===== config.mk =====
export PLATFORM = ihp-sg13g2
export DESIGN_NAME = adc_block_avg
export DESIGN_NICKNAME = d
export VERILOG_FILES = /design/src/rtl/adc_block_avg.sv
export SDC_FILE = /design/constraint.sdc
export NUM_CORES = 1
export LEC_CHECK = 0
export BUFFER_PORTS_ARGS = -buffer_cell sg13g2_buf_2
export CORE_UTILIZATION = 45
export DETAILED_ROUTE_END_ITERATION = 10
export PLACE_DENSITY_LB_ADDON = 0.15
export REMOVE_ABC_BUFFERS = 1
export SLEW_MARGIN = 20
export SYNTH_ARGS = -nofsm -noshare
export SYNTH_HDL_FRONTEND = slang
export SYNTH_SLANG_ARGS = --single-unit
export TNS_END_PERCENT = 30

===== constraint.sdc =====
create_clock -name clk -period 4 [get_ports clk]
set_input_delay 0.8 -clock clk [delete_from_list [all_inputs] [get_ports clk]]
set_output_delay 0.8 -clock clk [all_outputs]
set_load 0.01 [all_outputs]

===== src/rtl/adc_block_avg.sv =====
// Dual-channel ADC block averager: discards settle samples, sums 2^n pairs, publishes rounded averages.
// Optional `ADC_PEAK_EN adds per-channel peak |sample| outputs captured over the accumulated samples.
module adc_block_avg #(
  parameter int ADC_WIDTH      = 12,
  parameter int LOG2_N_MAX     = 8,
  parameter int SETTLE_SAMPLES = 2
) (
  input  logic                 clk,
  input  logic                 rst_n,
  input  logic                 adc_valid,
  input  logic [ADC_WIDTH-1:0] adc_a,
  input  logic [ADC_WIDTH-1:0] adc_b,
  input  logic                 start,
  input  logic                 abort,
  input  logic [3:0]           log2_n,
  input  logic                 clear_ovr,
  output logic                 busy,
  output logic                 done,
  output logic                 result_valid,
  output logic [ADC_WIDTH-1:0] avg_a,
  output logic [ADC_WIDTH-1:0] avg_b,
  output logic                 overrun
`ifdef ADC_PEAK_EN
  ,
  output logic [ADC_WIDTH-1:0] peak_a,
  output logic [ADC_WIDTH-1:0] peak_b
`endif
);

  localparam int ACC_WIDTH = ADC_WIDTH + LOG2_N_MAX;
  localparam int CNT_W     = LOG2_N_MAX + 1;
  localparam logic [CNT_W-1:0] SETTLE_CNT = CNT_W'(SETTLE_SAMPLES);

  typedef enum logic [1:0] {IDLE, SETTLE, ACCUM, OUTPUT} state_t;

  state_t                      state, state_nx;
  logic [3:0]                  n_lat;
  logic [3:0]                  n_clamp;
  logic [CNT_W-1:0]            cnt;
  logic [CNT_W-1:0]            cnt_inc;
  logic [CNT_W-1:0]            target;
  logic signed [ACC_WIDTH-1:0] acc_a, acc_b;
  logic signed [ACC_WIDTH-1:0] rnd;
  logic                        ovr_set;

  assign n_clamp = (log2_n > 4'(LOG2_N_MAX)) ? 4'(LOG2_N_MAX) : log2_n;
  assign cnt_inc = cnt + 1'b1;
  assign target  = CNT_W'(1) << n_lat;
  assign busy    = (state != IDLE);
  assign ovr_set = adc_valid && (state == OUTPUT);
  // Half an LSB of the result, so the arithmetic shift rounds half toward +inf.
  assign rnd     = (n_lat == 4'd0) ? '0 : (ACC_WIDTH'(1) << (n_lat - 4'd1));

  always_ff @(posedge clk or negedge rst_n) begin
    if (!rst_n) state <= IDLE;
    else        state <= state_nx;
  end

  always_comb begin
    state_nx = state;
    case (state)
      IDLE:   if (start) state_nx = (SETTLE_SAMPLES == 0) ? ACCUM : SETTLE;
      SETTLE: if (abort) state_nx = IDLE;
              else if (adc_valid && cnt_inc == SETTLE_CNT) state_nx = ACCUM;
      ACCUM:  if (abort) state_nx = IDLE;
              else if (adc_valid && cnt_inc == target) state_nx = OUTPUT;
      OUTPUT: state_nx = IDLE;
      default: state_nx = IDLE;
    endcase
  end

`ifdef ADC_PEAK_EN
  logic [ADC_WIDTH-1:0] pk_a, pk_b;
  logic [ADC_WIDTH-1:0] abs_a, abs_b;

  // The most negative code has no positive twin; it saturates to the largest positive code.
  function automatic logic [ADC_WIDTH-1:0] abs_sat(input logic [ADC_WIDTH-1:0] s);
    logic [ADC_WIDTH-1:0] m;
    m = s[ADC_WIDTH-1] ? (~s + 1'b1) : s;
    if (m[ADC_WIDTH-1]) m = {1'b0, {(ADC_WIDTH-1){1'b1}}};
    return m;
  endfunction

  assign abs_a = abs_sat(adc_a);
  assign abs_b = abs_sat(adc_b);

  always_ff @(posedge clk or negedge rst_n) begin
    if (!rst_n) begin
      pk_a   <= '0;
      pk_b   <= '0;
      peak_a <= '0;
      peak_b <= '0;
    end else begin
      case (state)
        IDLE: if (start) begin
          pk_a <= '0;
          pk_b <= '0;
        end
        ACCUM: if (!abort && adc_valid) begin
          if (abs_a > pk_a) pk_a <= abs_a;
          if (abs_b > pk_b) pk_b <= abs_b;
        end
        OUTPUT: if (!abort) begin
          peak_a <= pk_a;
          peak_b <= pk_b;
        end
        default: ;
      endcase
    end
  end
`endif

  always_ff @(posedge clk or negedge rst_n) begin
    if (!rst_n) begin
      n_lat        <= '0;
      cnt          <= '0;
      acc_a        <= '0;
      acc_b        <= '0;
      done         <= 1'b0;
      result_valid <= 1'b0;
      avg_a        <= '0;
      avg_b        <= '0;
      overrun      <= 1'b0;
    end else begin
      done    <= 1'b0;
      overrun <= ovr_set | (overrun & ~clear_ovr);
      case (state)
        IDLE: if (start) begin
          n_lat        <= n_clamp;
          cnt          <= '0;
          acc_a        <= '0;
          acc_b        <= '0;
          result_valid <= 1'b0;
        end
        SETTLE: if (!abort && adc_valid) begin
          cnt <= (cnt_inc == SETTLE_CNT) ? '0 : cnt_inc;
        end
        ACCUM: if (!abort && adc_valid) begin
          acc_a <= acc_a + $signed({{LOG2_N_MAX{adc_a[ADC_WIDTH-1]}}, adc_a});
          acc_b <= acc_b + $signed({{LOG2_N_MAX{adc_b[ADC_WIDTH-1]}}, adc_b});
          cnt   <= cnt_inc;
        end
        OUTPUT: if (!abort) begin
          avg_a        <= ADC_WIDTH'((acc_a + rnd) >>> n_lat);
          avg_b        <= ADC_WIDTH'((acc_b + rnd) >>> n_lat);
          done         <= 1'b1;
          result_valid <= 1'b1;
        end
        default: ;
      endcase
    end
  end

endmodule

==> results of run 1 <==
-- registers in the layout (all words and copies together) (netlist names) --
name	cells
acc_a	20
acc_b	20
avg_a	12
avg_b	12
cnt	9
done	1
n_lat	4
overrun	1
result_valid	1
state	2
-- Yosys cell counts (3+ instances only) --
cell,count,area share [%]
or4_1,9,0.72
nand3b_1,20,1.4
and4_1,5,0.40
xnor2_1,57,4.5
nand4_1,20,1.2
nor2_2,12,0.72
inv_1,53,1.6
mux4_1,6,1.3
buf_4,12,0.96
a22oi_1,49,2.9
nand2_2,7,0.42
a21o_1,32,2.2
nor2b_2,3,0.21
a21oi_2,6,0.48
buf_2,35,1.7
nand3_1,57,2.8
and2_1,43,2.1
nor3_1,45,2.2
or2_1,21,1.0
nand2b_1,29,1.4
nor2b_1,11,0.55
and3_1,14,0.97
nand2_1,162,6.4
buf_1,90,3.6
or3_1,16,1.1
mux2_1,43,4.3
dfrbpq_1,82,22
nor4_1,21,1.3
xor2_1,13,1.0
nand2b_2,4,0.32
a21oi_1,108,5.4
o21ai_1,183,9.1
buf_16,3,0.75
a221oi_1,46,3.7
buf_8,17,2.2
nor3_2,6,0.54
nor2_1,144,5.7
-- kinds of logic after synthesis --
kind of cell	count (synthesis)	share of synthesized area [%]
AOI/OAI and AO/OA	425	23.8
xor gates and xnor gates	70	5.57
buffers and inverters	213	11.0
DFF	82	22.0
muxes	50	5.64
and+or+nand+nor	652	32.0
-- per-stage QoR --
step	power (mW)	hold slack [ns]
2_1_floorplan	2.49	0.287
3_3_place_gp	3.11	0.278
3_5_place_dp	3.10	0.279
4_1_cts	4.04	0.288
5_1_grt	4.28	0.298
6_report	4.05	0.286
-- report_power, final --
group | total, mW | switching [mW] | internal (mW)
Combinational | 1.74 | 1.12 | 0.624
Clock | 0.921 | 0.310 | 0.610
Sequential | 1.39 | 0.0793 | 1.31
-- cell type report --
class / count / area (sq um) / area share (%)
Clock buffer: 17 / 749 / 3.95
Timing Repair Buffer: 204 / 1590 / 8.39
Clock inverter: 14 / 76.2 / 0.402
Sequential cell: 82 / 4020 / 21.2
Inverter: 56 / 318 / 1.67
Multi-Input combinational cell: 1197 / 12200 / 64.4
-- how the worst min path moves through the flow --
stage / startpoint / endpoint / slack (ns) / depth (start not counted)
after detailed placement: avg_b[8]$_DFFE_PN0P_ / avg_b[8]$_DFFE_PN0P_ / 0.28 / 2
after global routing: avg_a[6]$_DFFE_PN0P_ / avg_a[6]$_DFFE_PN0P_ / 0.30 / 2
final: avg_a[6]$_DFFE_PN0P_ / avg_a[6]$_DFFE_PN0P_ / 0.29 / 2
after global placement: overrun$_DFF_PN0_ / overrun$_DFF_PN0_ / 0.28 / 2
after floorplan: avg_b[6]$_DFFE_PN0P_ / avg_b[6]$_DFFE_PN0P_ / 0.29 / 2
after CTS: avg_b[8]$_DFFE_PN0P_ / avg_b[8]$_DFFE_PN0P_ / 0.29 / 2
-- routing by layer --
| layer | wire length, um | GRT usage [%] |
|---|---|---|
| Metal2 | 21500 | 25.1 |
| Metal3 | 22100 | 18.8 |
| Metal4 | 2420 | 0.0623 |
| Metal5 | 28 | 0 |
-- worst register-to-register path, delay by kind of cell, from the launching register on --
kind                   cells  stage delay [ns]
buffers and inverters      5             0.92
XOR/XNOR                   1             0.25
flip-flops                 1             0.26
AND/OR/NAND/NOR            3             0.44
multiplexers               2             0.30
AO/OA/AOI/OAI              3             0.58
==> flow_summary.ini, run 1 <==
[floorplanning]
core-area_sq_um = 39400
die_y_um = 236
dieWidth_um = 236
start_util_pct = 46.3
rows = 52
ios = 62
taps = 0
die-area_sq_um = 55900

[placement]
hpwl_um = 37000
place_ws_ns = 1.21
port_buffers = 61
gp_congestion = 0.510
placed_cell_area_sq_um = 18100
dp.cells = 1539

[detailed_routing]
drt_wl_total_um = 46000
wl_per_cell_um = 29.3
drt_pass1_iterations = 5
drc = 0
drtIter0Drc = 778
num_vias = 11000
drt-vias-per-instance = 7.01
postRouteAntennaNets = 0

[yosys]
synth-seq-cells = 82
ys_seq_area_share_pct = 22.0
ys_warn_count = 1
synth_flop_cell = dfrbpq_1
syn_area_sq_um = 18200
ys_types = 43
avgSynthCellArea_sq_um = 12.2
syn_inst = 1492

[sta]
rsz0062_at_grt = false
setup-violations-final = 0
final_hold_viol_count = 0
clock.fmax_ghz = 0.349
worstMarginPinSlew_ns = 0.468
clock_skew_ns = 0.00663
slew_violations = 0
layout_min_cycle_time_ns = 2.87
fin_ws_ns = 1.13
relSlewSlack_pct = 81.3
drv_fanout = 1
setup_tns_ns = 0
finalCritPeriodShare_pct = 71.7

[worst_setup_path]
endpoint_kind = flip-flop
reg2reg_slack_ns = 1.13
crit-reg2reg-launch = n_lat[1]$_DFFE_PN0P_
worstSetupStartpointType = flip-flop
cp_slowest_cell = a221oi_1
crit_start = n_lat[1]$_DFFE_PN0P_
crit_family = buffers and inverters
path_buf_inv = 5
crit_fanout = 8
r2r-end = avg_a[8]$_DFFE_PN0P_
crit_chain = buf_1, nor2b_1, buf_1, a21oi_1, a21oi_1, nor4_1, a221oi_1, buf_1, buf_1, nand3b_1, xor2_1, inv_1, mux4_1, mux2_1
ff2ff_path_depth = 14
worstPathRequired_ns = 4.19
crit_end = avg_a[8]$_DFFE_PN0P_
cp_slowest_stage_delay_ns = 0.36
cp_common_cell = buf_1
cp.depth = 14
arrival_ns = 3.06
setup.worst_path.class = flip-flop to flip-flop

[clock_network]
cts_hold_buf = 0
postCtsSetupBuffers = 0
numCtsBuffers = 17
ctsResizeCount = 0
clock-sinks = 82
tritoncts = done
cts_max_path_buffers = 2
cts_root_buf = buf_8
clk_latency_ns = 0.31
cts_max_level = 4
clk_pin_slew_ns = 0.03

[status]
status = finished, violations left
failed_checks = max-fanout violations

[flow_run]
drv_cap = 0

[pwr]
irDropWorstVdd_v = 0.0116
leakage_nw = 1350
power_density_nw_per_um2 = 214

[finish]
fillerInstances = 2492
nNetsFinal = 1592
drive_above_1_share_pct = 7.90
final_area_sq_um = 19000
layout_commonest_cell = o21ai_1
final_core_util_pct = 48.1
antenna_cells = 0
layout.cells.non_filler = 1570
syn_to_final_growth_pct = 4.03
most-common-layout-cells = o21ai_1, nand2_1, nor2_1

[global_routing]
grt_first_pass_wirelength_um = 71100
grt_max_degree = 17
antenna_found_initial = 0
grt.overflow.total = 0
track_usage_pct = 10.9
grt_pass1_vias = 10700

[min_path]
hp-class = flip-flop to flip-flop
Note: power is estimated with default switching activity, not from simulation.
==> run 2, diff against run 1 <==
Clock period 4 ns to 2.81 ns, I/O delays scaled along.
==> run 2 against run 1 <==
Against the previous run:
- critical endpoint is now avg_b[4]$_DFFE_PN0P_
- global-route usage increased by 0.26 points
- critical path type unchanged
- the flow still finishes with violations (max-fanout violations)
- maximum frequency increased by 9.0%
- clock power increased by 43%
- non-clock buffer count increased by 29
- die area unchanged
- highest routed layer unchanged
==> flow_summary.ini, run 2 (same netlist as run 1, synthesis figures left out) <==
[clock_network]
cts_hold_buf = 0
clk_latency_ns = 0.30
clk_pin_slew_ns = 0.03
cts_max_path_buffers = 2
tritoncts = done
postCtsSetupBuffers = 0
clock-sinks = 82
cts_root_buf = buf_8
ctsResizeCount = 0
numCtsBuffers = 17
cts_max_level = 4

[worst_setup_path]
crit_chain = buf_1, buf_1, or2_1, and3_1, o21ai_1, nand2_1, a221oi_1, buf_1, nor2_2, a221oi_1, nor4_2, and2_1, nor4_1, a21o_1
endpoint_kind = flip-flop
reg2reg_slack_ns = 0.18
worstSetupStartpointType = flip-flop
ff2ff_path_depth = 14
crit-reg2reg-launch = n_lat[0]$_DFFE_PN0P_
setup.worst_path.class = flip-flop to flip-flop
r2r-end = avg_b[4]$_DFFE_PN0P_
worstPathRequired_ns = 3.00
cp_slowest_cell = a221oi_1
arrival_ns = 2.82
cp_common_cell = buf_1
cp_slowest_stage_delay_ns = 0.47
crit_fanout = 8

[finish]
most-common-layout-cells = o21ai_1, nand2_1, buf_1
layout_commonest_cell = o21ai_1
final_area_sq_um = 19200
drive_above_1_share_pct = 8.69
antenna_cells = 0
final_core_util_pct = 48.7
nNetsFinal = 1621
biggestRegsByFlops = acc_a x20, acc_b x20
syn_to_final_growth_pct = 5.36

[detailed_routing]
drt_pass1_iterations = 5
drtIter0Drc = 827
route.metal3.wl_um = 22200
wl_per_cell_um = 29.3
wl_metal4_um = 2770
drt-vias-per-instance = 6.96
drc = 0
drt_wl_total_um = 46800
num_vias = 11100
metal2_length_um = 21500
postRouteAntennaNets = 0

[floorplanning]
core-area_sq_um = 39400
ios = 62
rows = 52
taps = 0
start_util_pct = 46.3
die-area_sq_um = 55900
die_y_um = 236
dieWidth_um = 236

[placement]
gp_congestion = 0.514
placed_cell_area_sq_um = 18400
port_buffers = 61
hpwl_um = 37500

[global_routing]
track_usage_pct = 11.1
grt_first_pass_wirelength_um = 72700
antenna_found_initial = 0
grt_pass1_vias = 10900
grt.overflow.total = 0
grt_max_degree = 17

[pwr]
irDropWorstVdd_v = 0.00710
pwr-share-seq_pct = 33.8
leakage_nw = 1330
internal-power_mw = 3.66
switching_share_pct = 37.4
p_comb_share_pct = 43.6
switching_power_mw = 2.19
power_density_nw_per_um2 = 304
p_clk_share_pct = 22.5

[min_path]
worstHoldEndpoint = avg_a[3]$_DFFE_PN0P_
whs_path_depth = 2
min-delay-start = avg_a[3]$_DFFE_PN0P_
hp-class = flip-flop to flip-flop

[sta]
final_hold_viol_count = 0
layout_min_cycle_time_ns = 2.63
slew_violations = 0
setup-violations-final = 0
drv_fanout = 1
relSlewSlack_pct = 78.9
clock_skew_ns = 0.00601
finalCritPeriodShare_pct = 93.7
clock.fmax_ghz = 0.380
rsz0062_at_grt = false
worstMarginPinSlew_ns = 0.529

[status]
failed_checks = max-fanout violations
status = finished, violations left

[flow_run]
drv_cap = 0
==> run 2: how the worst max path moves through the flow <==
stage,from,endpoint,cells after the start
floorplan,n_lat[0]$_DFFE_PN0P_,avg_a[8]$_DFFE_PN0P_,11
detailed placement,n_lat[0]$_DFFE_PN0P_,avg_b[4]$_DFFE_PN0P_,14
finish,n_lat[0]$_DFFE_PN0P_,avg_b[4]$_DFFE_PN0P_,14
global placement,n_lat[0]$_DFFE_PN0P_,avg_b[4]$_DFFE_PN0P_,14
global route,n_lat[0]$_DFFE_PN0P_,avg_b[4]$_DFFE_PN0P_,14
CTS,n_lat[0]$_DFFE_PN0P_,avg_b[4]$_DFFE_PN0P_,14
==> run 2: cell type report <==
class	count	area [sq um]
Fill cell	2488	20200
Multi-Input combinational cell	1197	12200
Sequential cell	82	4020
Timing Repair Buffer	233	1830
Clock buffer	17	749
Inverter	56	318
Clock inverter	14	76.2
==> run 2: power groups by stage <==
stage / registers (mW) / logic (mW) / clock network [mW]
after detailed placement: 1.99 / 2.49 / 0
final: 1.98 / 2.55 / 1.32
after global routing: 2.00 / 2.78 / 1.39
after CTS: 1.98 / 2.51 / 1.34
after floorplan: 2.15 / 1.40 / 0
after global placement: 1.99 / 2.49 / 0
==> run 2: critical path: cells and delay by family (launching register included) <==
| family | cells | cell delay, ns |
|---|---|---|
| AO/OA/AOI/OAI | 4 | 0.94 |
| buffers and inverters | 3 | 0.52 |
| flip-flops | 1 | 0.17 |
| AND/OR/NAND/NOR | 7 | 0.87 |
==> run 2: per-layer routing <==
layer,share of wire (%),track usage (%)
Metal4,5.9,0.381
Metal3,47,18.9
Metal5,0.58,0.188
Metal2,46,25.6
==> run 2: through the flow <==
| stage | std cells | power, mW | setup slack (ns) | TNS [ns] | hold slack, ns |
|---|---|---|---|---|---|
| after floorplan | 1335 | 3.55 | -0.882 | -18.25 | 0.287 |
| after global placement | 1568 | 4.48 | 0.301 | 0 | 0.276 |
| after detailed placement | 1568 | 4.49 | 0.232 | 0 | 0.277 |
| after CTS | 1599 | 5.83 | 0.206 | 0 | 0.286 |
| after global routing | 1599 | 6.17 | 0.0208 | 0 | 0.298 |
| final | 1599 | 5.85 | 0.178 | 0 | 0.284 |
==> run 3, diff against run 2 <==
Settings changed: PLACE_DENSITY from default to 0.65, PLACE_DENSITY_LB_ADDON 0.15 to default.
==> run 3 against run 2 <==
Against the previous run:
- the flow still finishes with violations (max-fanout violations)
- clock power about the same
- combinational power about the same
- routed wire length decreased by 2.6%
- final area increased by 0.11%
- critical path type unchanged
==> flow_summary.ini, run 3 (same netlist as run 1, synthesis figures left out) <==
[floorplanning]
dieWidth_um = 236
core-area_sq_um = 39400
start_util_pct = 46.3
die_y_um = 236
ios = 62
rows = 52
taps = 0
die-area_sq_um = 55900

[worst_setup_path]
cp_slowest_stage_delay_ns = 0.27
endpoint_kind = flip-flop
cp_slowest_cell = a221oi_1
worstSetupStartpointType = flip-flop
worstPathRequired_ns = 2.99
arrival_ns = 2.78
setup.worst_path.class = flip-flop to flip-flop
crit_fanout = 8
ff2ff_path_depth = 14
crit_chain = buf_1, nor2b_2, buf_1, a221oi_1, nor4_1, a221oi_1, buf_2, buf_1, o21ai_1, nand4_1, nand4_1, a22oi_1, a221oi_1, mux2_1

[detailed_routing]
route.metal3.wl_um = 21400
drc = 0
postRouteAntennaNets = 0
wl_metal4_um = 2690
drt_wl_total_um = 45600
drt-vias-per-instance = 6.97
num_vias = 11100
drt_pass1_iterations = 5
wl_per_cell_um = 28.6
metal2_length_um = 21500
drtIter0Drc = 748

[finish]
syn_to_final_growth_pct = 5.48
biggestRegsByFlops = acc_a x20, acc_b x20
final_area_sq_um = 19200
layout_commonest_cell = o21ai_1
most-common-layout-cells = o21ai_1, nand2_1, buf_1
fillerInstances = 2476
nNetsFinal = 1619
drive_above_1_share_pct = 9.20
antenna_cells = 0

[sta]
clock.fmax_ghz = 0.385
finalCritPeriodShare_pct = 92.4
slew_violations = 0
setup-violations-final = 0
final_hold_viol_count = 0
layout_min_cycle_time_ns = 2.60
fin_hold_ws_ns = 0.290
relSlewSlack_pct = 83.1
rsz0062_at_grt = false
worstMarginPinSlew_ns = 0.424
clock_skew_ns = 0.0310
drv_fanout = 1

[placement]
gp_congestion = 0.516
port_buffers = 61
hpwl_um = 36300
placed_cell_area_sq_um = 18400

[global_routing]
grt_max_degree = 17
grt.overflow.total = 0
antenna_found_initial = 0
track_usage_pct = 10.8
grt_pass1_vias = 10800
grt_first_pass_wirelength_um = 71000

[clock_network]
cts_root_buf = buf_8
clk_pin_slew_ns = 0.03
cts_hold_buf = 0
tritoncts = done
clock-sinks = 82
clk_latency_ns = 0.32
cts_max_path_buffers = 2
numCtsBuffers = 17
cts_max_level = 4

[status]
status = finished, violations left
failed_checks = max-fanout violations

[min_path]
whs_path_depth = 2
hp-class = flip-flop to flip-flop

[pwr]
irDropWorstVdd_v = 0.0100
power_density_nw_per_um2 = 303
leakage_nw = 1330

[flow_run]
drv_cap = 0
## run 3: metal layers
| metal | vias to the layer above | track usage (%) | part of all wire, % |
|---|---|---|---|
| Metal5 | - | 0 | 0.16 |
| Metal3 | 431 | 18.1 | 47 |
| Metal4 | 8 | 0.171 | 5.9 |
| Metal1 | 5481 | - | - |
| Metal2 | 5215 | 25.5 | 47 |
## run 3: critical path: cells and delay by family (launching register included)
kind / cells / cell delay (ns)
muxes: 1 / 0.15
buffers and inverters: 4 / 0.58
DFF: 1 / 0.25
AOI/OAI and AO/OA: 5 / 0.88
and+or+nand+nor: 4 / 0.59
## run 3: area by class of cell
cell class | count | area (sq um) | share of cell area (%)
flip-flops and latches | 82 | 4020 | 20.9
clock inverters | 14 | 76.2 | 0.396
inverters | 56 | 318 | 1.65
repair buffers | 231 | 1850 | 9.61
multi-input cells | 1197 | 12200 | 63.6
clock buffers | 17 | 749 | 3.89
## run 3: final timing paths
path | startpoint | end | slack [ns]
setup / recovery | n_lat[0]$_DFFE_PN0P_ | avg_a[1]$_DFFE_PN0P_ | 0.21
hold / removal | avg_a[6]$_DFFE_PN0P_ | avg_a[6]$_DFFE_PN0P_ | 0.29
setup reg to reg | n_lat[0]$_DFFE_PN0P_ | avg_a[1]$_DFFE_PN0P_ | 0.21
hold reg to reg | avg_a[6]$_DFFE_PN0P_ | avg_a[6]$_DFFE_PN0P_ | 0.29
max in group asynchronous | rst_n | result_valid$_DFFE_PN0P_ | 1.68
min in group asynchronous | rst_n | n_lat[0]$_DFFE_PN0P_ | 0.56
## run 3: through the flow
| stage | setup slack, ns | utilization, % | TNS, ns | instances | power, mW |
|---|---|---|---|---|---|
| after CTS | 0.106 | 48.6 | 0 | 1592 | 5.78 |
| after global routing | 0.0163 | 48.8 | 0 | 1597 | 6.15 |
| final | 0.215 | 48.8 | 0 | 1597 | 5.82 |
| after detailed placement | 0.125 | 46.5 | 0 | 1561 | 4.46 |
| after floorplan | -0.882 | - | -18.25 | 1335 | 3.55 |
| after global placement | 0.224 | 46.5 | 0 | 1561 | 4.43 |
## run 3: where the power goes
part	switching, mW	internal (mW)	total, mW
clock	0.433	0.869	1.30
combinational	1.59	0.937	2.53
sequential	0.127	1.87	1.99
## run 3: what timing repair did
action,CTS,global route
setup buffers,0,5
hold endpoints to repair,0,0
gates resized for setup,0,8
setup endpoints to repair,0,8
